File: config.mk
export PLATFORM = ihp-sg13g2
export DESIGN_NAME = uart_pkt_parser_flat
export DESIGN_NICKNAME = d
export VERILOG_FILES = /design/src/rtl/uart_pkt_parser_pkg.sv /design/src/rtl/uart_pkt_parser_if.sv /design/src/rtl/uart_pkt_parser_gap.sv /design/src/rtl/uart_pkt_parser.sv /design/src/flat_wrapper.sv
export SDC_FILE = /design/constraint.sdc
export NUM_CORES = 1
export LEC_CHECK = 0
export BUFFER_PORTS_ARGS = -buffer_cell sg13g2_buf_2
export CORE_MARGIN = 20
export CORE_UTILIZATION = 60
export CTS_CLUSTER_SIZE = 4
export DETAILED_ROUTE_END_ITERATION = 10
export GPL_TIMING_DRIVEN = 0
export PLACE_DENSITY_LB_ADDON = 0.05
export SLEW_MARGIN = 10
export SYNTH_ARGS = -nofsm -noshare
export SYNTH_HDL_FRONTEND = slang
export SYNTH_HIERARCHICAL = 1
export SYNTH_SLANG_ARGS = --single-unit
File: constraint.sdc
create_clock -name clk_in -period 3.7 [get_ports clk_in]
set_input_delay 0 -clock clk_in [delete_from_list [all_inputs] [get_ports clk_in]]
set_output_delay 0 -clock clk_in [all_outputs]
set_load 0.05 [all_outputs]
File: src/rtl/uart_pkt_parser_pkg.sv
// Shared types and constants for the UART packet parser.
// Parser states: IDLE (hunt for SYNC), LEN (expect length byte),
// PAYLOAD (collect data bytes), CHECK (expect checksum byte).
package uart_pkt_pkg;

  typedef enum logic [1:0] {
    IDLE    = 2'd0,
    LEN     = 2'd1,
    PAYLOAD = 2'd2,
    CHECK   = 2'd3
  } parser_state_e;

  typedef logic [1:0] err_code_t;

  localparam err_code_t ERR_NONE    = 2'd0;
  localparam err_code_t ERR_LEN     = 2'd1;
  localparam err_code_t ERR_CSUM    = 2'd2;
  localparam err_code_t ERR_TIMEOUT = 2'd3;

  localparam logic [7:0] DEFAULT_SYNC_BYTE = 8'hA5;

  // Running checksum: plain 8-bit add, wrap-around is part of the protocol.
  function automatic logic [7:0] csum_add(input logic [7:0] acc, input logic [7:0] b);
    return acc + b;
  endfunction

endpackage

File: src/rtl/uart_pkt_parser_if.sv
// Byte-in / packet-out bundle between the UART receiver side and the parser.
// master: the block feeding bytes and consuming packets; slave: the parser.
interface uart_pkt_parser_if #(
  parameter int MAX_PAYLOAD = 8
) ();
  import uart_pkt_pkg::*;

  localparam int LEN_W = $clog2(MAX_PAYLOAD + 1);

  logic [7:0]               byte_in;
  logic                     byte_valid_in;
  logic [MAX_PAYLOAD*8-1:0] cmd_out;
  logic [LEN_W-1:0]         len_out;
  logic                     pkt_valid_out;
  logic                     pkt_err_out;
  err_code_t                err_code_out;

  modport master (
    output byte_in, byte_valid_in,
    input  cmd_out, len_out, pkt_valid_out, pkt_err_out, err_code_out
  );

  modport slave (
    input  byte_in, byte_valid_in,
    output cmd_out, len_out, pkt_valid_out, pkt_err_out, err_code_out
  );

endinterface

File: src/rtl/uart_pkt_parser_gap.sv
// Inter-byte gap timer: counts idle clocks while enabled, restarts on clear,
// and flags expiry in the cycle the count sits at TIMEOUT_CLKS-1 with no clear.
module uart_gap_timer #(
  parameter int TIMEOUT_CLKS = 325_000
) (
  input  logic clk_in,
  input  logic rst_n_in,
  input  logic clear_i,
  input  logic enable_i,
  output logic expired_o
);

  localparam int CNT_W = (TIMEOUT_CLKS > 1) ? $clog2(TIMEOUT_CLKS) : 1;
  localparam logic [CNT_W-1:0] TC = CNT_W'(TIMEOUT_CLKS - 1);
  localparam logic [CNT_W-1:0] ONE = CNT_W'(1);

  logic [CNT_W-1:0] cnt_q, cnt_d;
  logic             at_tc;

  assign at_tc     = (cnt_q == TC);
  assign expired_o = enable_i && !clear_i && at_tc;

  // A byte always beats the terminal count; the parser leaves the frame on expiry.
  always_comb begin
    cnt_d = cnt_q + ONE;
    if (clear_i || !enable_i || at_tc) begin
      cnt_d = '0;
    end
  end

  // Gap count register.
  always_ff @(posedge clk_in or negedge rst_n_in) begin
    if (!rst_n_in) begin
      cnt_q <= '0;
    end else begin
      cnt_q <= cnt_d;
    end
  end

endmodule

File: src/rtl/uart_pkt_parser.sv
// Frame parser: SYNC, LEN, payload, checksum -> registered command word.
// Optional statistics counters are built when UART_PKT_STATS_EN is defined.
module uart_pkt_parser
  import uart_pkt_pkg::*;
#(
  parameter int         MAX_PAYLOAD  = 8,
  parameter logic [7:0] SYNC_BYTE    = DEFAULT_SYNC_BYTE,
  parameter int         TIMEOUT_CLKS = 325_000
) (
  input logic clk_in,
  input logic rst_n_in,
  uart_pkt_parser_if.slave bus
`ifdef UART_PKT_STATS_EN
  ,
  output logic [15:0] good_cnt_out,
  output logic [15:0] err_cnt_out
`endif
);

  localparam int               LEN_W     = $clog2(MAX_PAYLOAD + 1);
  localparam int               CMD_W     = MAX_PAYLOAD * 8;
  localparam logic [7:0]       MAX_LEN_B = 8'(MAX_PAYLOAD);
  localparam logic [LEN_W-1:0] ONE_L     = LEN_W'(1);

  parser_state_e    state_q, state_d;
  logic [LEN_W-1:0] plen_q, plen_d;
  logic [LEN_W-1:0] idx_q, idx_d;
  logic [7:0]       csum_q, csum_d;
  logic [CMD_W-1:0] shadow_q, shadow_d;
  logic [CMD_W-1:0] cmd_q, cmd_d;
  logic [LEN_W-1:0] len_q, len_d;
  logic             valid_q, valid_d;
  logic             err_q, err_d;
  err_code_t        code_q, code_d;
  logic             expired;

  uart_gap_timer #(
    .TIMEOUT_CLKS(TIMEOUT_CLKS)
  ) u_gap (
    .clk_in    (clk_in),
    .rst_n_in  (rst_n_in),
    .clear_i   (bus.byte_valid_in),
    .enable_i  (state_q != IDLE),
    .expired_o (expired)
  );

  // Next state, frame datapath and output pulses.
  always_comb begin
    state_d  = state_q;
    plen_d   = plen_q;
    idx_d    = idx_q;
    csum_d   = csum_q;
    shadow_d = shadow_q;
    cmd_d    = cmd_q;
    len_d    = len_q;
    valid_d  = 1'b0;
    err_d    = 1'b0;
    code_d   = code_q;
    unique case (state_q)
      IDLE: begin
        if (bus.byte_valid_in && bus.byte_in == SYNC_BYTE) begin
          state_d = LEN;
        end
      end
      LEN: begin
        if (bus.byte_valid_in) begin
          if (bus.byte_in != 8'd0 && bus.byte_in <= MAX_LEN_B) begin
            state_d  = PAYLOAD;
            plen_d   = bus.byte_in[LEN_W-1:0];
            csum_d   = bus.byte_in;
            idx_d    = '0;
            shadow_d = '0;
          end else begin
            state_d = IDLE;
            err_d   = 1'b1;
            code_d  = ERR_LEN;
          end
        end else if (expired) begin
          state_d = IDLE;
          err_d   = 1'b1;
          code_d  = ERR_TIMEOUT;
        end
      end
      PAYLOAD: begin
        if (bus.byte_valid_in) begin
          for (int i = 0; i < MAX_PAYLOAD; i++) begin
            if (idx_q == LEN_W'(i)) begin
              shadow_d[i*8 +: 8] = bus.byte_in;
            end
          end
          csum_d = csum_add(csum_q, bus.byte_in);
          idx_d  = idx_q + ONE_L;
          if (idx_q == plen_q - ONE_L) begin
            state_d = CHECK;
          end
        end else if (expired) begin
          state_d = IDLE;
          err_d   = 1'b1;
          code_d  = ERR_TIMEOUT;
        end
      end
      CHECK: begin
        if (bus.byte_valid_in) begin
          state_d = IDLE;
          if (bus.byte_in == csum_q) begin
            cmd_d   = shadow_q;
            len_d   = plen_q;
            valid_d = 1'b1;
          end else begin
            err_d  = 1'b1;
            code_d = ERR_CSUM;
          end
        end else if (expired) begin
          state_d = IDLE;
          err_d   = 1'b1;
          code_d  = ERR_TIMEOUT;
        end
      end
      default: state_d = IDLE;
    endcase
  end

  // State and datapath registers.
  always_ff @(posedge clk_in or negedge rst_n_in) begin
    if (!rst_n_in) begin
      state_q  <= IDLE;
      plen_q   <= '0;
      idx_q    <= '0;
      csum_q   <= '0;
      shadow_q <= '0;
      cmd_q    <= '0;
      len_q    <= '0;
      valid_q  <= 1'b0;
      err_q    <= 1'b0;
      code_q   <= ERR_NONE;
    end else begin
      state_q  <= state_d;
      plen_q   <= plen_d;
      idx_q    <= idx_d;
      csum_q   <= csum_d;
      shadow_q <= shadow_d;
      cmd_q    <= cmd_d;
      len_q    <= len_d;
      valid_q  <= valid_d;
      err_q    <= err_d;
      code_q   <= code_d;
    end
  end

  assign bus.cmd_out       = cmd_q;
  assign bus.len_out       = len_q;
  assign bus.pkt_valid_out = valid_q;
  assign bus.pkt_err_out   = err_q;
  assign bus.err_code_out  = code_q;

`ifdef UART_PKT_STATS_EN
  logic [15:0] good_q, good_d;
  logic [15:0] bad_q, bad_d;

  // Saturating counters step together with the pulse they count.
  always_comb begin
    good_d = good_q;
    bad_d  = bad_q;
    if (valid_d && good_q != 16'hFFFF) good_d = good_q + 16'd1;
    if (err_d && bad_q != 16'hFFFF)    bad_d  = bad_q + 16'd1;
  end

  // Statistics registers, cleared only by reset.
  always_ff @(posedge clk_in or negedge rst_n_in) begin
    if (!rst_n_in) begin
      good_q <= '0;
      bad_q  <= '0;
    end else begin
      good_q <= good_d;
      bad_q  <= bad_d;
    end
  end

  assign good_cnt_out = good_q;
  assign err_cnt_out  = bad_q;
`endif

endmodule

File: src/flat_wrapper.sv
// flat-port wrapper written by rule: the top's interface ports become plain ports
module uart_pkt_parser_flat import uart_pkt_pkg::*;
#(
  parameter int         MAX_PAYLOAD  = 8,
  parameter logic [7:0] SYNC_BYTE    = DEFAULT_SYNC_BYTE,
  parameter int         TIMEOUT_CLKS = 325_000
)
  (clk_in, rst_n_in, bus_byte_in, bus_byte_valid_in, bus_cmd_out, bus_len_out, bus_pkt_valid_out, bus_pkt_err_out, bus_err_code_out);
  uart_pkt_parser_if #(.MAX_PAYLOAD(MAX_PAYLOAD)) bus_i ();
  input logic clk_in;
  input logic rst_n_in;
  input wire logic [$bits(bus_i.byte_in)-1:0] bus_byte_in;
  input wire logic [$bits(bus_i.byte_valid_in)-1:0] bus_byte_valid_in;
  output wire logic [$bits(bus_i.cmd_out)-1:0] bus_cmd_out;
  output wire logic [$bits(bus_i.len_out)-1:0] bus_len_out;
  output wire logic [$bits(bus_i.pkt_valid_out)-1:0] bus_pkt_valid_out;
  output wire logic [$bits(bus_i.pkt_err_out)-1:0] bus_pkt_err_out;
  output wire logic [$bits(bus_i.err_code_out)-1:0] bus_err_code_out;
  assign bus_i.byte_in = bus_byte_in;
  assign bus_i.byte_valid_in = bus_byte_valid_in;
  assign bus_cmd_out = bus_i.cmd_out;
  assign bus_len_out = bus_i.len_out;
  assign bus_pkt_valid_out = bus_i.pkt_valid_out;
  assign bus_pkt_err_out = bus_i.pkt_err_out;
  assign bus_err_code_out = bus_i.err_code_out;
  uart_pkt_parser #(.MAX_PAYLOAD(MAX_PAYLOAD), .SYNC_BYTE(SYNC_BYTE), .TIMEOUT_CLKS(TIMEOUT_CLKS)) u_core (.clk_in(clk_in), .rst_n_in(rst_n_in), .bus(bus_i));
endmodule
File: ihp-sg13g2_excerpts/config.mk
# Excerpt of ihp-sg13g2/config.mk
# A value set with ?= is a default, which the design's own settings replace.
export DONT_USE_CELLS += \
sg13g2_lgcp_1 \
sg13g2_sighold \
sg13g2_slgcp_1 \
sg13g2_dfrbp_2
export IO_PLACER_V ?= Metal2
export IO_PLACER_H ?= Metal3
export CORE_MARGIN ?= 17.5
export PLACE_DENSITY ?= 0.65
export MIN_ROUTING_LAYER    ?= Metal2
export MAX_ROUTING_LAYER    ?= Metal5
File: ihp-sg13g2_excerpts/tech.lef
# Excerpt of ihp-sg13g2/lef/sg13g2_tech.lef
LAYER Metal1
  TYPE ROUTING ;
  DIRECTION HORIZONTAL ;
  PITCH 0.42 ;
  WIDTH 0.16 ;
END Metal1
LAYER Metal2
  TYPE ROUTING ;
  DIRECTION VERTICAL ;
  PITCH 0.48 ;
  WIDTH 0.20 ;
END Metal2
LAYER Metal3
  TYPE ROUTING ;
  DIRECTION HORIZONTAL ;
  PITCH 0.42 ;
  WIDTH 0.20 ;
END Metal3
LAYER Metal4
  TYPE ROUTING ;
  DIRECTION VERTICAL ;
  PITCH 0.48 ;
  WIDTH 0.20 ;
END Metal4
LAYER Metal5
  TYPE ROUTING ;
  DIRECTION HORIZONTAL ;
  PITCH 0.42 ;
  WIDTH 0.20 ;
END Metal5
# Excerpt of ihp-sg13g2/lef/sg13g2_stdcell.lef
SITE CoreSite
  CLASS CORE ;
  SIZE 0.48 BY 3.78 ;
END CoreSite
File: ihp-sg13g2_excerpts/setRC.tcl
# Excerpt of ihp-sg13g2/setRC.tcl
# Resistance in kohm and capacitance in pF, per um of wire. Final timing uses extracted values instead.
set_layer_rc -layer Metal2 -resistance 2.53519E-03 -capacitance 1.69121E-04
set_layer_rc -layer Metal3 -resistance 1.54329E-03 -capacitance 1.82832E-04
set_layer_rc -layer Metal4 -resistance 6.31424E-04 -capacitance 1.66454E-04
set_layer_rc -layer Metal5 -resistance 6.84051E-04 -capacitance 8.57431E-05
set_wire_rc -signal -resistance 2.07259E-03 -capacitance 1.73072E-04
set_wire_rc -clock -resistance 2.48603E-03 -capacitance 1.44812E-04
File: ihp-sg13g2_excerpts/cells.lib
/* Excerpt of the cell library that the flow read, with its values unchanged. It holds, for a
   selection of cell families, the type with the most total area after synthesis of run 1. It also
   covers part of the worst setup path after synthesis of run 1. Delay tables are given for some
   arcs of that path, cut to the rows and columns near its slews and loads. Where several tables fit
   an arc's edges, the slowest sets its delay; tables that set no delay on this path are left out.
   The other tables are samples, cut to their first index points. Everything else is left out. */
/* ihp-sg13g2/lib/sg13g2_stdcell_typ_1p20V_25C.lib */
library (sg13g2_stdcell_typ_1p20V_25C) {
  delay_model : table_lookup;
  capacitive_load_unit (1,pf);
  leakage_power_unit : "1pW";
  time_unit : "1ns";
  voltage_unit : "1V";
  input_threshold_pct_fall : 50;
  input_threshold_pct_rise : 50;
  nom_temperature : 25;
  nom_voltage : 1.2;
  output_threshold_pct_fall : 50;
  output_threshold_pct_rise : 50;
  slew_lower_threshold_pct_fall : 20;
  slew_lower_threshold_pct_rise : 20;
  slew_upper_threshold_pct_fall : 80;
  slew_upper_threshold_pct_rise : 80;
  operating_conditions (sg13g2_stdcell_typ_1p20V_25C) {
    process : 1;
    temperature : 25;
    voltage : 1.2;
  }
  lu_table_template (TIMING_DELAY_7x7ds1) {
    variable_1 : input_net_transition;
    variable_2 : total_output_net_capacitance;
  }
  power_lut_template (passive_POWER_7x1ds1) {
    variable_1 : input_transition_time;
  }
  cell (sg13g2_a22oi_1) {
    area : 10.8486;
    pin (Y) {
      direction : "output";
      function : "!((A1*A2)+(B1*B2))";
      max_capacitance : 0.3;
      timing () {
        related_pin : "A2";
        timing_sense : negative_unate;
        timing_type : combinational;
        when : "(A1 * B1)";
        cell_rise (TIMING_DELAY_7x7ds1) {
          index_1 ("0.0186, 0.0966");
          index_2 ("0.001, 0.0234, 0.039");
          values ( \
            "0.0613914, 0.19217, 0.281642", \
            "0.0914372, 0.225951, 0.315976" \
          );
        }
      }
    }
    pin (A1) {
      direction : "input";
      capacitance : 0.00310361;
    }
    pin (A2) {
      direction : "input";
      capacitance : 0.00309569;
    }
    pin (B1) {
      direction : "input";
      capacitance : 0.00303787;
    }
    pin (B2) {
      direction : "input";
      capacitance : 0.00301539;
    }
  }
  cell (sg13g2_dfrbpq_1) {
    area : 48.9888;
    cell_leakage_power : 510.516;
    pin (Q) {
      direction : "output";
      function : "IQ";
      max_capacitance : 0.3;
      timing () {
        related_pin : "CLK";
        timing_sense : non_unate;
        timing_type : rising_edge;
        cell_rise (TIMING_DELAY_7x7ds1) {
          index_1 ("0.0186, 0.0966");
          index_2 ("0.001, 0.0234, 0.039");
          values ( \
            "0.156312, 0.221556, 0.264872", \
            "0.193883, 0.259702, 0.303134" \
          );
        }
      }
    }
    pin (CLK) {
      direction : "input";
      capacitance : 0.00276968;
      internal_power () {
        rise_power (passive_POWER_7x1ds1) {
          index_1 ("0.0186, 0.0966, 0.174");
          values ( \
            "0.0110468, 0.0106605, 0.0106869" \
          );
        }
      }
    }
    pin (D) {
      direction : "input";
      capacitance : 0.00141962;
    }
    pin (RESET_B) {
      direction : "input";
      capacitance : 0.00508666;
    }
    ff (IQ,IQN) {
      clear : "RESET_B'";
      clocked_on : "CLK";
      next_state : "D";
    }
  }
  cell (sg13g2_mux2_1) {
    area : 18.144;
    cell_leakage_power : 246.339;
    pin (X) {
      direction : "output";
      function : "(!S*A0)+(S*A1)";
      max_capacitance : 0.3;
    }
    pin (A0) {
      direction : "input";
      capacitance : 0.00278055;
    }
    pin (A1) {
      direction : "input";
      capacitance : 0.00288461;
    }
    pin (S) {
      direction : "input";
      capacitance : 0.00505031;
    }
  }
  cell (sg13g2_nand2_1) {
    area : 7.2576;
    cell_leakage_power : 81.2456;
    pin (Y) {
      direction : "output";
      function : "!(A*B)";
      max_capacitance : 0.3;
    }
    pin (A) {
      direction : "input";
      capacitance : 0.00288593;
    }
    pin (B) {
      direction : "input";
      capacitance : 0.00297812;
    }
  }
  cell (sg13g2_nand4_1) {
    area : 10.8864;
    pin (Y) {
      direction : "output";
      function : "!(A*B*C*D)";
      max_capacitance : 0.3;
      timing () {
        related_pin : "B";
        timing_sense : negative_unate;
        timing_type : combinational;
        cell_fall (TIMING_DELAY_7x7ds1) {
          index_1 ("0.0186, 0.0966");
          index_2 ("0.001, 0.0234");
          values ( \
            "0.0712232, 0.249198", \
            "0.0971045, 0.281225" \
          );
        }
      }
    }
    pin (A) {
      direction : "input";
      capacitance : 0.00287103;
    }
    pin (B) {
      direction : "input";
      capacitance : 0.00301034;
    }
    pin (C) {
      direction : "input";
      capacitance : 0.00302907;
    }
    pin (D) {
      direction : "input";
      capacitance : 0.00299934;
    }
  }
  cell (sg13g2_nor2b_1) {
    area : 9.072;
    pin (Y) {
      direction : "output";
      function : "!(A+!B_N)";
      max_capacitance : 0.3;
      timing () {
        related_pin : "B_N";
        timing_sense : positive_unate;
        timing_type : combinational;
        cell_rise (TIMING_DELAY_7x7ds1) {
          index_1 ("0.0186, 0.0966, 0.174, 0.3294");
          index_2 ("0.001, 0.0234");
          values ( \
            "0.0718906, 0.203199", \
            "0.105429, 0.236985", \
            "0.126989, 0.258726", \
            "0.15766, 0.290193" \
          );
        }
      }
    }
    pin (A) {
      direction : "input";
      capacitance : 0.00292348;
    }
    pin (B_N) {
      direction : "input";
      capacitance : 0.00226593;
    }
  }
  cell (sg13g2_o21ai_1) {
    area : 9.072;
    cell_leakage_power : 126.64;
    pin (Y) {
      direction : "output";
      function : "!((A1+A2)*B1)";
      max_capacitance : 0.3;
    }
    pin (A1) {
      direction : "input";
      capacitance : 0.00337155;
    }
    pin (A2) {
      direction : "input";
      capacitance : 0.0033406;
    }
    pin (B1) {
      direction : "input";
      capacitance : 0.00320963;
    }
  }
}
## After elaboration in Yosys (flattened, before gate mapping)

Cells that the tools add are included.

- $add $sub $neg: 4
- $lt $le $gt $ge: 1
- Eq/ne operators: 30
- Multiplexer cells: 46
- Reduce and logical (&&, ||, !) cells: 27

Operator list:

| cell | number |
|---|---|
| 64-bit two-way mux | 3 |
| 64-bit case mux with 2 select lines | 1 |
| 8-bit two-way mux | 11 |
| 5-bit AND reduction | 8 |
| 2-bit two-way mux | 13 |
| 2-bit by 1-bit != test with 1-bit output, second input constant | 10 |
| 19-bit by 1-bit adder with 19-bit output, second input constant | 1 |
| 19-bit == test, second input constant | 1 |
| 19-bit two-way mux | 1 |
| 4-bit by 3-bit == test with 1-bit output, second input constant | 4 |
| 8-bit case mux with 2 select lines | 1 |
| 4-bit two-way mux | 3 |
| 1-bit two-way mux | 9 |
| 8-bit adder | 1 |
| 4-bit by 2-bit == test with 1-bit output, second input constant | 2 |
| 8-bit == test | 1 |
| 8-bit == test, second input constant | 1 |
| 8-bit by 4-bit less-or-equal comparator with 1-bit output, second input constant | 1 |
| 2-bit case mux with 4 select lines | 1 |
| 4-bit case mux with 2 select lines | 1 |
| 4-bit AND reduction | 2 |
| 8-bit nonzero test | 1 |
| 2-bit != test, second input constant | 3 |
| 3-bit != test, second input constant | 2 |
| 18 further kinds | 26 |

- Register bits: 173
- Bits of input ports: 11
- Output and inout bits: 72
- Word-level logic and storage cells: 126

## Longest topological paths before layout

Gate-level depths: netlist of run 1.

- Depth after elaboration: 6
- Depth in mapped cells: 11
- Depth with buffers taken out: 8

## By module

The synthesis of run 1 kept the hierarchy.

By module, submodules not included:

| module | instances | cells each | area each (um^2) |
|---|---|---|---|
| uart_pkt_parser | 1 | 615 | 12738.6 |
| uart_gap_timer | 1 | 102 | 1832.5 |

## Worst setup path before layout of run 1

Ideal clock, no wire load.

- Path type: reg-to-reg
- Start point: reg u_core.u_gap.cnt_q[12]
- End point: reg u_core.code_q[1], in the netlist u_core/bus.err_code_out[1]
- Library setup time: 0.128 ns
- Data arrival time: 1.432 ns
- Setup slack: 2.140 ns
- Stages on the path, launching flop included: 9
- Path buffers: 0
- Clock period less this slack: 1.560 ns
- Cell sequence: dfrbpq_1 > nand4_1 > or4_1 > nor4_2 > nor2b_1 > nor2b_1 > o21ai_1 > and2_1 > a22oi_1

- Longest elaborated chain between the ends: 5
- Elaborated cells between the ends (all ways): 7
- Classes of those cells: eq/ne: 1; mux: 5; reduce/logical: 1

RTL lines:

| item | RTL line | RTL |
|---|---|---|
| start: declaration | uart_pkt_parser_gap.sv:17 | `logic [CNT_W-1:0] cnt_q, cnt_d;` |
| start signal: assignment | uart_pkt_parser_gap.sv:36 | `cnt_q <= cnt_d;` |
| 19-bit == test * | uart_pkt_parser_gap.sv:20 | `assign at_tc = (cnt_q == TC);` |
| 1-bit logical AND * | uart_pkt_parser_gap.sv:21 | `assign expired_o = enable_i && !clear_i && at_tc;` |
| via u_core.expired | uart_pkt_parser.sv:35 | `logic expired;` |
| 2-bit two-way mux * | - |  |
| 2-bit two-way mux (on tied branches) | - |  |
| 2-bit case mux with 3 select lines * | - |  |
| end signal: assignment | uart_pkt_parser.sv:146 | `code_q <= code_d;` |
| end: declaration | uart_pkt_parser.sv:34 | `err_code_t code_q, code_d;` |

The timed path passes the listed nets; every way through them passes the cells marked *. The select of a mux whose other input is x is not followed.
A chain may end at the register's enable or synchronous reset.

## Final worst setup path of run 1

- Start point: in bus_byte_in[2]
- End point: reg u_core.shadow_q[14]

- Longest elaborated chain between the ends: 4
- Elaborated cells between the ends (all ways): 5
- Classes of those cells: order compare: 1; eq/ne: 1; reduce/logical: 3

RTL lines:

| item | RTL line | RTL |
|---|---|---|
| start: declaration | flat_wrapper.sv:12 | `input wire logic [$bits(bus_i.byte_in)-1:0] bus_byte_in;` |
| 8-bit by 4-bit less-or-equal comparator with 1-bit output / 8-bit nonzero test (equally long branches) | uart_pkt_parser.sv:67 | `if (bus.byte_in != 8'd0 && bus.byte_in <= MAX_LEN_B) begin` |
| 1-bit logical AND * | uart_pkt_parser.sv:67 |  |
| 2-bit by 1-bit != test with 1-bit output (no source line) * | - |  |
| 5-bit AND reduction (no source line) * | - |  |
| end signal: assignment | uart_pkt_parser.sv:141 | `shadow_q <= shadow_d;` |
| end: declaration | uart_pkt_parser.sv:29 | `logic [CMD_W-1:0] shadow_q, shadow_d;` |

Mark *: on every way between the ends. The rest lies on a longest branch, timed or not.

## Use of the excerpt's cells after synthesis of run 1

Instances and area:

| cell type | number | area of all instances (um^2) |
|---|---|---|
| dfrbpq_1 | 173 | 8475.1 |
| mux2_1 | 95 | 1723.7 |
| o21ai_1 | 64 | 580.6 |
| nand2_1 | 78 | 566.1 |
| nand4_1 | 8 | 87.1 |
| a22oi_1 | 7 | 75.9 |
| nor2b_1 | 6 | 54.4 |
| types not in the excerpt (29) | 286 | 3008.3 |
| all cells | 717 | 14571.2 |

## Worst setup path after synthesis of run 1, arc by arc

Ideal clock, no wire load.

- Path type: reg-to-reg
- Clock arrival at the launching flip-flop: 0.0000 ns

Arc by arc:

| cell type | arc | edges | input slew (ns) | fanout | output load (pF) | cell delay (ns) | arrival at the output (ns) |
|---|---|---|---|---|---|---|---|
| dfrbpq_1 | CLK -> Q | rise -> rise | 0.0000 | 5 | 0.0182 | 0.1974 | 0.1974 |
| nand4_1 | B -> Y | rise -> fall | 0.0833 | 3 | 0.0080 | 0.1498 | 0.3472 |
| or4_1 | C -> X | fall -> fall | 0.1289 | 2 | 0.0087 | 0.2310 | 0.5782 |
| nor4_2 | C -> Y | fall -> rise | 0.0609 | 7 | 0.0261 | 0.2556 | 0.8338 |
| nor2b_1 | B_N -> Y | rise -> rise | 0.2771 | 3 | 0.0076 | 0.1866 | 1.0204 |
| nor2b_1 | B_N -> Y | rise -> rise | 0.0935 | 3 | 0.0104 | 0.1592 | 1.1796 |
| o21ai_1 | A1 -> Y | rise -> fall | 0.1112 | 2 | 0.0054 | 0.0974 | 1.2770 |
| and2_1 | A -> X | fall -> fall | 0.0608 | 2 | 0.0059 | 0.0868 | 1.3638 |
| a22oi_1 | A2 -> Y | fall -> rise | 0.0301 | 1 | 0.0014 | 0.0682 | 1.4320 |

- Data arrival time: 1.4320 ns
- Data required time: 3.5720 ns
- Setup slack: 2.1399 ns

==> results.md, run 1 <==
* Die W at 195.8 um
* R2r worst-path depth at 10
* CTS tree: done
* Fmax at between 400 and 500 MHz
* First drt pass iteration count at 4
* Non-Filler Instances at 928
* Dominant delay contributor by cell family on the critical path: buffers and inverters
* Die area at around 38000 um^2
* Initial antenna violation count at 0
* Req. time, crit path at just under 4 ns
* Clk slew on worst S/H paths at about 0.03 ns
* CP Class: in -> reg
* Cell chain of the critical path: dlygate4sd3_1 -> buf_16 -> buf_1 -> nor3_2 -> xnor2_1 -> nand4_1 -> a21oi_1 -> buf_4 -> buf_1 -> and4_1 -> buf_2 -> buf_8 -> buf_1 -> nand2_1 -> o21ai_1
* Syn nets at 728
* Placed cell area at 15730 um^2
* Slowest CP cell: dlygate4sd3_1
* Period Utilization, post-route at 0.5764
* GP Congestion at about 0.52
* Metal4 usage at 0.001726
* Post-Syn Area at between 10000 and 15000 um^2
* Endpoints failing hold at 0
* Synth cell types at 36
* Hold slack at between 0.01 and 0.015 ns
* Status: finished, violations left
* Crit start category: primary input
* Critical path depth in cells at 15
* Cell area after layout at 17450 um^2
* Port buffer count at 76
* Worst path buffer plus inverter count at 8
* Area grow syn2layout at 19.74%
* PwrDens at between 200 and 300 nW/um^2
* Share of cells above drive strength 1 at 0.1832
* Fin nets at just over 900
* Cell Rows at 40
* Wire length per cell after detailed routing at 29.80 um
* Clock skew at just under 0.006 ns
* Synth Instances at 717
* CP max FO at 8
* Setup TNS Final at 0 ns
* Combinational power share at 0.021
* Worst IR drop on VDD at ~3.6 mV
* Metal3 usage at 0.1519
* Vias/cell at between 6 and 7
* Ant diodes at 0
* DR vias at 6010
* Largest stage delay, worst path at around 0.4 ns
* Core Util, Final at 0.7420
* Synth warn at 5
* Seq cells post-synth at about 170
* Skew-Pair Late Insertion Delay at between 0.3 and 0.4 ns
* DIE HEIGHT at between 150 and 200 um
* Core area at 23510 um^2
* Most frequent cells in the layout: dfrbpq_1 (173), mux2_1 (95), buf_2 (92)
* Failing checks: max-fanout violations
* Tot GR Track Use at 0.09602
* H-tree Lvls at 5
* Residual DRC at 0
* Via count of the first global-routing pass at roughly 6000
* Clock Sinks at roughly 170
* GR Util Metal2 at 0.2407
* Max Root-Sink Buffers at 3
* Crit path time final at around 2.1 ns
* Commonest non-fill, non-tap cell in the layout: dfrbpq_1
* Critical Path AT at around 2.4 ns
* Seq/Total Area, Yosys at 0.5816
* Clk network pwr share at 0.419
* Internal power at between 3000 and 4000 uW
* Final setup viols at 0
* Antenna Nets Post-Route at 0
* Drt total wl at approximately 28000 um
* Largest net degree at the start of global routing at 17
* CP Capture Type: flop
* Pins over their fanout limit at 1
* CTS root buf: buf_8
* Fin. max-slew vios at 0
* Syn Area/Cell at 20.32 um^2
* Post-CTS setup buffers at 0
* Switching Share at 0.1481
* RSZ-0062 raised after global routing: false
* Placed cell count at about 860
* GRT overflow at 0
* Min-delay worst type: in -> reg
* Io pins at a little over 80
* Initial Util at 0.6197
* Well Taps at 0
* Switching Power at ~670 uW
* Placed wire-length estimate at just over 20000 um
* Leakage at about 0.52 uW
* Total CTS buffers at 49
* Worst-Margin Slew at between 0.5 and 0.6 ns
* Power share of the sequential group at 0.560
* Rel. slew slack at 0.7991
* Hold Path Depth at 4
* First-pass GRT wire length at between 40000 and 50000 um
* Layer with the highest usage: Metal2
* Most repeated library cell on the critical path: buf_1
* Max_cap viols at 0
* DR iter-0 viols at around 430
## kinds of logic (layout without fill, tap and decap cells)
kind of cell / Yosys count / in the layout / synth area share
mux: 95 / 95 / 0.1183
xor+xnor: 29 / 29 / 0.02889
compound gates: 97 / 97 / 0.06598
flops: 173 / 173 / 0.5816
buf+inv: 83 / 294 / 0.05641
simple gates: 240 / 240 / 0.1488
## routing by layer
| metal | routed length [um] | vias to the layer above |
|---|---|---|
| Metal5 | 31 | - |
| Metal2 | 14250 | 2798 |
| Metal1 | - | 3052 |
| Metal3 | 12430 | 156 |
| Metal4 | 942 | 4 |
## stage by stage
stage	power, uW	worst slack [ns]
floorplan	2602	2.140
global placement	2643	1.439
detailed placement	2647	1.599
CTS	4541	1.590
global route	4635	1.456
finish	4531	1.567
## what timing repair did
action / 4_1_cts / 5_1_grt
endpoints found under the hold margin: 12 / 0
resized for setup: 0 / 0
hold buffers: 9 / 0
## synth_stat cells
cell / number / area share
nand2_2: 2 / 0.0015
or3_2: 1 / 0.0010
mux2_1: 95 / 0.12
inv_1: 22 / 0.0082
xnor2_1: 21 / 0.021
buf_4: 13 / 0.013
a21oi_1: 11 / 0.0068
nor3_2: 2 / 0.0022
dfrbpq_1: 173 / 0.58
buf_1: 25 / 0.012
and2_1: 20 / 0.012
and3_1: 2 / 0.0017
nand2_1: 78 / 0.039
or2_1: 7 / 0.0044
or3_1: 4 / 0.0035
or4_2: 1 / 0.0011
nor3_1: 27 / 0.017
nand3b_1: 3 / 0.0026
xor2_1: 8 / 0.0080
a22oi_1: 7 / 0.0052
a21o_1: 7 / 0.0061
and4_1: 6 / 0.0060
nor2b_1: 6 / 0.0037
buf_2: 16 / 0.010
nand2b_1: 10 / 0.0062
or4_1: 4 / 0.0040
nand3_1: 29 / 0.018
nor4_1: 6 / 0.0045
nand4_1: 8 / 0.0060
nor4_2: 2 / 0.0030
o21ai_1: 64 / 0.040
a221oi_1: 8 / 0.0080
nor2_1: 21 / 0.010
buf_8: 6 / 0.0097
buf_16: 1 / 0.0031
nor2_2: 1 / 0.00075
## area by class of cell
type | instances | area, um^2
fill | 971 | 6067
timing repair buffer | 149 | 1301
sequential | 173 | 8475
buffer | 61 | 702.2
clock buffer | 49 | 1504
clock inverter | 13 | 70.76
multi-input combinational | 461 | 5274
inverter | 22 | 119.8
## power by group through the flow
stage	clock [uW]	sequential [uW]	combinational (uW)
global route	2000	2540	104
floorplan	0	2560	41.3
global placement	0	2570	75.0
CTS	1910	2540	94.9
detailed placement	0	2560	88.8
finish	1900	2540	95.1
## sequential cells by signal, indices dropped and copies added, names as in the netlist
| signal | count |
|---|---|
| u_core/bus.cmd_out | 64 |
| u_core/bus.err_code_out | 2 |
| u_core/bus.len_out | 4 |
| u_core/bus.pkt_err_out | 1 |
| u_core/bus.pkt_valid_out | 1 |
| u_core/csum_q | 8 |
| u_core/idx_q | 4 |
| u_core/plen_q | 4 |
| u_core/shadow_q | 64 |
| u_core/state_q | 2 |
| u_core/u_gap/cnt_q | 19 |
## worst paths after layout
| check | from | endpoint | slack [ns] |
|---|---|---|---|
| max | bus_byte_in[2] | u_core/shadow_q[14] | 1.57 |
| min | bus_byte_in[4] | u_core/csum_q[4] | 0.01 |
| max reg2reg | u_core/csum_q[7] | u_core/bus.len_out[2] | 1.58 |
| min reg2reg | u_core/shadow_q[42] | u_core/shadow_q[42] | 0.29 |
| max in group asynchronous | rst_n_in | u_core/bus.cmd_out[35] | 2.54 |
| min in group asynchronous | rst_n_in | u_core/bus.cmd_out[39] | 0.35 |
## worst reg2reg max path: stages, from the launching register on
cell	delay, ns
dfrbpq_1	0.19
xnor2_1	0.15
and4_1	0.21
and4_1	0.18
and4_1	0.17
buf_2	0.14
buf_8	0.11
buf_1	0.23
buf_4	0.18
buf_1	0.22
mux2_1	0.22
No activity file was read; power rests on OpenSTA's default activity.
==> inputs of run 2 (changes only) <==
--- a/config.mk
+++ b/config.mk
@@ -7,7 +7,7 @@
 export LEC_CHECK = 0
 export BUFFER_PORTS_ARGS = -buffer_cell sg13g2_buf_2
 export CORE_MARGIN = 20
-export CORE_UTILIZATION = 60
+export CORE_UTILIZATION = 53
 export CTS_CLUSTER_SIZE = 4
 export DETAILED_ROUTE_END_ITERATION = 10
 export GPL_TIMING_DRIVEN = 0
==> constraint.sdc (replaced) <==
create_clock -name clk_in -period 1.9 [get_ports clk_in]
set_input_delay 0 -clock clk_in [delete_from_list [all_inputs] [get_ports clk_in]]
set_output_delay 0 -clock clk_in [all_outputs]
set_load 0.05 [all_outputs]
==> results.md, run 2 (synthesis results as in run 1) <==
* Clock skew at 0.008983 ns (+0.003138 ns)
* Core area at 26920 um^2 (+14%)
* Switching Share at 0.1493 (+0.001207)
* Period Utilization, post-route at 0.9369
* Placed wire-length estimate at 20550 um (+1.5%)
* Share of cells above drive strength 1 at 0.1904 (+0.007185)
* Crit start category: primary input
* Status: finished, violations left
* Clock Sinks at 173 (unchanged)
* Clk network pwr share at 0.420 (about the same)
* Fin. max-slew vios at 0 (unchanged)
* First drt pass iteration count at 4 (unchanged)
* Initial antenna violation count at 0 (unchanged)
* H-tree Lvls at 5 (unchanged)
* Residual DRC at 0 (unchanged)
* Internal power at 7515 uW (+95%)
* Min-delay worst type: in -> reg
* Setup slack after placement at -0.2476 ns (-1.847 ns)
* CP Class: in -> reg
* Placed cell area at 15720 um^2 (about the same)
* Pins over their fanout limit at 1 (unchanged)
* Largest net degree at the start of global routing at 17 (unchanged)
* Critical Path AT at 2.03 ns (-0.34 ns)
* CTS tree: done
* Switching Power at 1319 uW (+97%)
* Drt total wl at 27950 um (+1.1%)
* Die W at 205.8 um (+5.1%)
* CTS root buf: buf_8
* Port buffer count at 76 (unchanged)
* Req. time, crit path at 2.15 ns (-1.78 ns)
* Antenna Nets Post-Route at 0 (unchanged)
* DIE HEIGHT at 205.8 um (+5.1%)
* Vias/cell at 6.324 (-2.4%)
* Most frequent cells in the layout: dfrbpq_1 (173), buf_2 (95), mux2_1 (95)
* Power share of the sequential group at 0.559 (about the same)
* Crit path time final at 1.780 ns
* Max Root-Sink Buffers at 3 (unchanged)
* Fmax at approximately 560 MHz
* Worst IR drop on VDD at 8.356 mV (+130%)
* First-pass GRT wire length at 43600 um (+1.7%)
* Cell Rows at 43 (+7.5%)
* DR iter-0 viols at 429 (-0.92%)
* Endpoints failing hold at 0 (unchanged)
* Fin nets at 935 (+0.75%)
* Cell area after layout at 17530 um^2 (+0.45%)
* Tot GR Track Use at 0.09014 (-0.005884)
* Wire length per cell after detailed routing at 29.89 um (+0.30%)
* Setup TNS Final at 0 ns (unchanged)
* Commonest non-fill, non-tap cell in the layout: dfrbpq_1
* Die area at 42360 um^2 (+10%)
* DR vias at 5913 (-1.6%)
* GP Congestion at 0.5041 (-2.3%)
* Core Util, Final at 0.6511 (-0.09088)
* Initial Util at 0.5414 (-0.07832)
* Max_cap viols at 0 (unchanged)
* Clk slew on worst S/H paths at 0.03 ns (about the same)
* Area grow syn2layout at 20.27%
* Skew-Pair Late Insertion Delay at 0.37 ns (about the same)
* Rel. slew slack at 0.8069 (+0.007811)
* Combinational power share at 0.021 (about the same)
* Ant diodes at 0 (unchanged)
* GRT overflow at 0 (unchanged)
* Leakage at 0.7155 uW (+39%)
* CP max FO at 8 (unchanged)
* Fin worst setup slack at 0.1198 ns (-1.447 ns)
* CP Capture Type: flop
* Io pins at 83 (unchanged)
* Total CTS buffers at 49 (unchanged)
* Failing checks: max-fanout violations
* Via count of the first global-routing pass at 6218 (+0.91%)
* PwrDens at 504.1 nW/um^2 (+94%)
* Final setup viols at 0 (unchanged)
* Worst-Margin Slew at 0.4842 ns (-0.01958 ns)
* Well Taps at 0 (unchanged)
==> run 2: final timing paths <==
kind                                          start                endpoint  slack (ns)  cells after the start
worst max register to register     u_core/csum_q[7]   u_core/bus.len_out[1]        0.13                     10
min in group asynchronous                  rst_n_in      u_core/shadow_q[7]        0.10                      3
worst min-delay path                 bus_byte_in[2]        u_core/csum_q[2]        0.02                      4
max in group asynchronous                  rst_n_in  u_core/bus.cmd_out[38]        1.02                      6
worst min register to register  u_core/shadow_q[46]     u_core/shadow_q[46]        0.29                      2
worst max-delay path                 bus_byte_in[5]   u_core/bus.len_out[1]        0.12                     13
==> run 2: layer usage <==
layer	part of all wire	GRT usage	wire length, um
Metal2	0.51	0.2183	14280
Metal3	0.46	0.1470	12900
Metal5	0	0	0
Metal4	0.027	0.003499	767
==> run 2: cell type report <==
| class | instances | area, um^2 |
|---|---|---|
| clock buffers | 49 | 1504 |
| plain buffers | 60 | 700.4 |
| flip-flops and latches | 173 | 8475 |
| multi-input cells | 461 | 5284 |
| inverters | 22 | 119.8 |
| repair buffers | 157 | 1372 |
| fillers | 1257 | 9391 |
| clock inverters | 13 | 70.76 |
==> run 2: power by group through the flow <==
stage               Clock, uW  Sequential [uW]  Combinational [uW]
finish                   3710             4940                 186
global route             3900             4940                 204
CTS                      3740             4940                 185
detailed placement          0             4980                 173
global placement            0             5000                 148
floorplan                   0             4990                80.4
==> run 2: per-stage QoR <==
| stage | hold WS, ns | std cells | total power (uW) |
|---|---|---|---|
| floorplan | 0.09701 | 717 | 5067 |
| global route | 0.02684 | 935 | 9037 |
| global placement | 0.2082 | 793 | 5149 |
| CTS | 0.001143 | 927 | 8864 |
| detailed placement | 0.1962 | 856 | 5155 |
| finish | 0.01526 | 935 | 8835 |
==> run 2: timing repair <==
action | in CTS | in global routing
pin swaps | 1 | 6
setup endpoints to repair | 16 | 28
resized for setup | 5 | 6
hold buffers | 8 | 0
setup buffers | 1 | 9
hold endpoints to repair | 12 | 0
==> run 2: worst max-delay path, stage by stage <==
cell and delay [ns]:
dlygate4sd3_1 0.35, buf_4 0.10, buf_1 0.18, xnor2_1 0.13, and4_1 0.16, and4_1 0.16
and4_1 0.19, buf_4 0.14, buf_8 0.09, buf_4 0.12, buf_4 0.12, buf_4 0.13
mux2_1 0.17
==> inputs of run 3 (changes only) <==
==> constraint.sdc (replaced) <==
create_clock -name clk_in -period 1.9 [get_ports clk_in]
set_input_delay 0.095 -clock clk_in [delete_from_list [all_inputs] [get_ports clk_in]]
set_output_delay 0.095 -clock clk_in [all_outputs]
set_load 0.05 [all_outputs]
==> results.md, run 3 (synthesis results as in run 1) <==
* Initial antenna violation count at 0 (unchanged)
* Well Taps at 0 (unchanged)
* Antenna Nets Post-Route at 0 (unchanged)
* Reg2reg start: u_core/csum_q[3]
* Setup slack after placement at -0.3426 ns (-0.09500 ns)
* CP Capture Type: flop
* Critical Path AT at 2.01 ns (-0.02 ns)
* Combinational power share at 0.021 (about the same)
* Port buffer count at 76 (unchanged)
* RSZ-0062 raised after global routing: false
* Min-delay worst type: in -> reg
* First drt pass iteration count at 5 (+1)
* CP Class: in -> reg
* Die area at 42360 um^2 (unchanged)
* Pins over their fanout limit at 1 (unchanged)
* Residual DRC at 0 (unchanged)
* Rel. slew slack at 0.7956 (-0.01130)
* Max Root-Sink Buffers at 3 (unchanged)
* Share of cells above drive strength 1 at 0.1912 (+0.0008179)
* Req. time, crit path at 2.13 ns (-0.02 ns)
* Clk network pwr share at 0.420 (about the same)
* Initial Util at 0.5414 (unchanged)
* Hold slack at 0.02295 ns (+0.007689 ns)
* Multi-input logic area at 5284 um^2 (unchanged)
* Most frequent cells in the layout: dfrbpq_1 (173), buf_2 (95), mux2_1 (95)
* Fin. max-slew vios at 0 (unchanged)
* Hold Crit Start: bus_byte_valid_in
* Clock Sinks at 173 (unchanged)
* Fmax at 564.0 MHz (+0.40%)
* Fin nets at 931 (-0.43%)
* Fillers at 1262 (+0.40%)
* Wire length per cell after detailed routing at 29.97 um (+0.27%)
* Crit start category: primary input
* Final setup viols at 0 (unchanged)
* Worst r2r dst: u_core/bus.cmd_out[61]
* Clk slew on worst S/H paths at 0.03 ns (about the same)
* Core Util, Final at 0.6487 (-0.002426)
* R2r worst-path depth at 11 (+1)
* Max_cap viols at 0 (unchanged)
* Switching Share at 0.1495 (+0.0001984)
* Non-Filler Instances at 931 (-0.43%)
* Period Utilization, post-route at 0.9332 (-0.003732)
* Status: finished, violations left
* Internal power at 7511 uW (about the same)
* Ant diodes at 0 (unchanged)
* Die W at 205.8 um (unchanged)
* Worst-Margin Slew at 0.5125 ns (+0.02834 ns)
* GP Congestion at 0.5041 (unchanged)
* Total CTS buffers at 49 (unchanged)
* Area grow syn2layout at 19.82%
* Reg2Reg Setup Slack at 0.13 ns (about the same)
* Failing checks: max-fanout violations
* Placed cell count at 856 (unchanged)
* Clock skew at 0.008063 ns (-0.0009198 ns)
* Core area at 26920 um^2 (unchanged)
* DR vias at 5891 (-0.37%)
* CP max FO at 8 (unchanged)
* DIE HEIGHT at 205.8 um (unchanged)
* PwrDens at 505.9 nW/um^2 (+0.35%)
* Crit path launch: bus_byte_in[1]
* Worst IR drop on VDD at 8.354 mV (about the same)
* H-tree Lvls at 5 (unchanged)
* DR iter-0 viols at 404 (-5.8%)
* CTS root buf: buf_8
* Placed wire-length estimate at 20550 um (unchanged)
* GRT overflow at 0 (unchanged)
* Power share of the sequential group at 0.559 (about the same)
* Largest net degree at the start of global routing at 17 (unchanged)
* CTS tree: done
* Fin worst setup slack at 0.1269 ns (+0.007091 ns)
* Endpoints failing hold at 0 (unchanged)
* Io pins at 83 (unchanged)
* Tot GR Track Use at 0.08991 (-0.0002317)
* Sequential cell area at 8475 um^2 (unchanged)
* Placed cell area at 15720 um^2 (unchanged)
* Vias/cell at 6.328 (about the same)
* Via count of the first global-routing pass at 6183 (-0.56%)
* First-pass GRT wire length at 43450 um (-0.33%)
* Critical path destination: u_core/shadow_q[60]
* Switching Power at 1321 uW (+0.11%)
* Cell area after layout at 17460 um^2 (-0.37%)
* Skew-Pair Late Insertion Delay at 0.37 ns (about the same)
* Crit path time final at 1.773 ns (-0.007091 ns)
* Cell Rows at 43 (unchanged)
* Leakage at 0.7183 uW (+0.38%)
* Commonest non-fill, non-tap cell in the layout: dfrbpq_1
* Drt total wl at 27900 um (-0.16%)
[run 3: cell count changes in the layout (fill, tap and decap cells not counted)]
cell           before  now
dlygate4sd3_1       8    4
[run 3: power groups by stage]
stage	Clock [uW]	Combinational, uW	Sequential (uW)
after CTS	3740	180	4940
after global routing	3900	199	4940
final	3710	182	4940
after global placement	0	148	5000
after detailed placement	0	173	4980
after floorplan	0	80.4	4990
[run 3: critical path, cell delays in order]
cell	delay, ns
dlygate4sd3_1	0.36
buf_4	0.10
nor3_2	0.11
xnor2_1	0.15
nand4_1	0.17
a21o_1	0.19
buf_8	0.09
buf_1	0.17
nor3_2	0.19
buf_1	0.11
buf_1	0.13
nand2_1	0.08
o21ai_1	0.06
[run 3: worst min path at each step]
stage / cells past startpoint / end
floorplan: 0 / u_core/bus.cmd_out[0]
global route: 4 / u_core/bus.err_code_out[1]
CTS: 4 / u_core/bus.err_code_out[1]
global placement: 2 / u_core/shadow_q[40]
detailed placement: 2 / u_core/shadow_q[46]
finish: 4 / u_core/u_gap/cnt_q[1]
[run 3: routing by layer]
layer / vias up / global-route usage / routed length (um)
Metal1: 3036 / - / -
Metal2: 2723 / 0.2181 / 14250
Metal3: 132 / 0.1467 / 12940
Metal4: 0 / 0.002969 / 721
Metal5: - / 0 / 0
[run 3: timing repair]
item / in CTS / in global routing
endpoints found under the hold margin: 5 / 0
gates resized for setup: 5 / 6
endpoints found under the setup margin: 16 / 28
setup buffers: 1 / 9
pin swaps: 1 / 6
hold buffers: 4 / 0
[run 3: cell type report]
type | instances | area share
multi-input cells | 461 | 0.3026
flip-flops and latches | 173 | 0.4854
inverters | 22 | 0.006859
repair buffers | 153 | 0.07482
clock inverters | 13 | 0.004053
clock buffers | 49 | 0.08615
plain buffers | 60 | 0.04011
[run 3: stage by stage]
step / total power (uW) / setup TNS [ns]
final: 8833 / 0
after global routing: 9033 / 0
after CTS: 8860 / 0
after detailed placement: 5155 / -6.841
after global placement: 5149 / -75.57
after floorplan: 5067 / 0
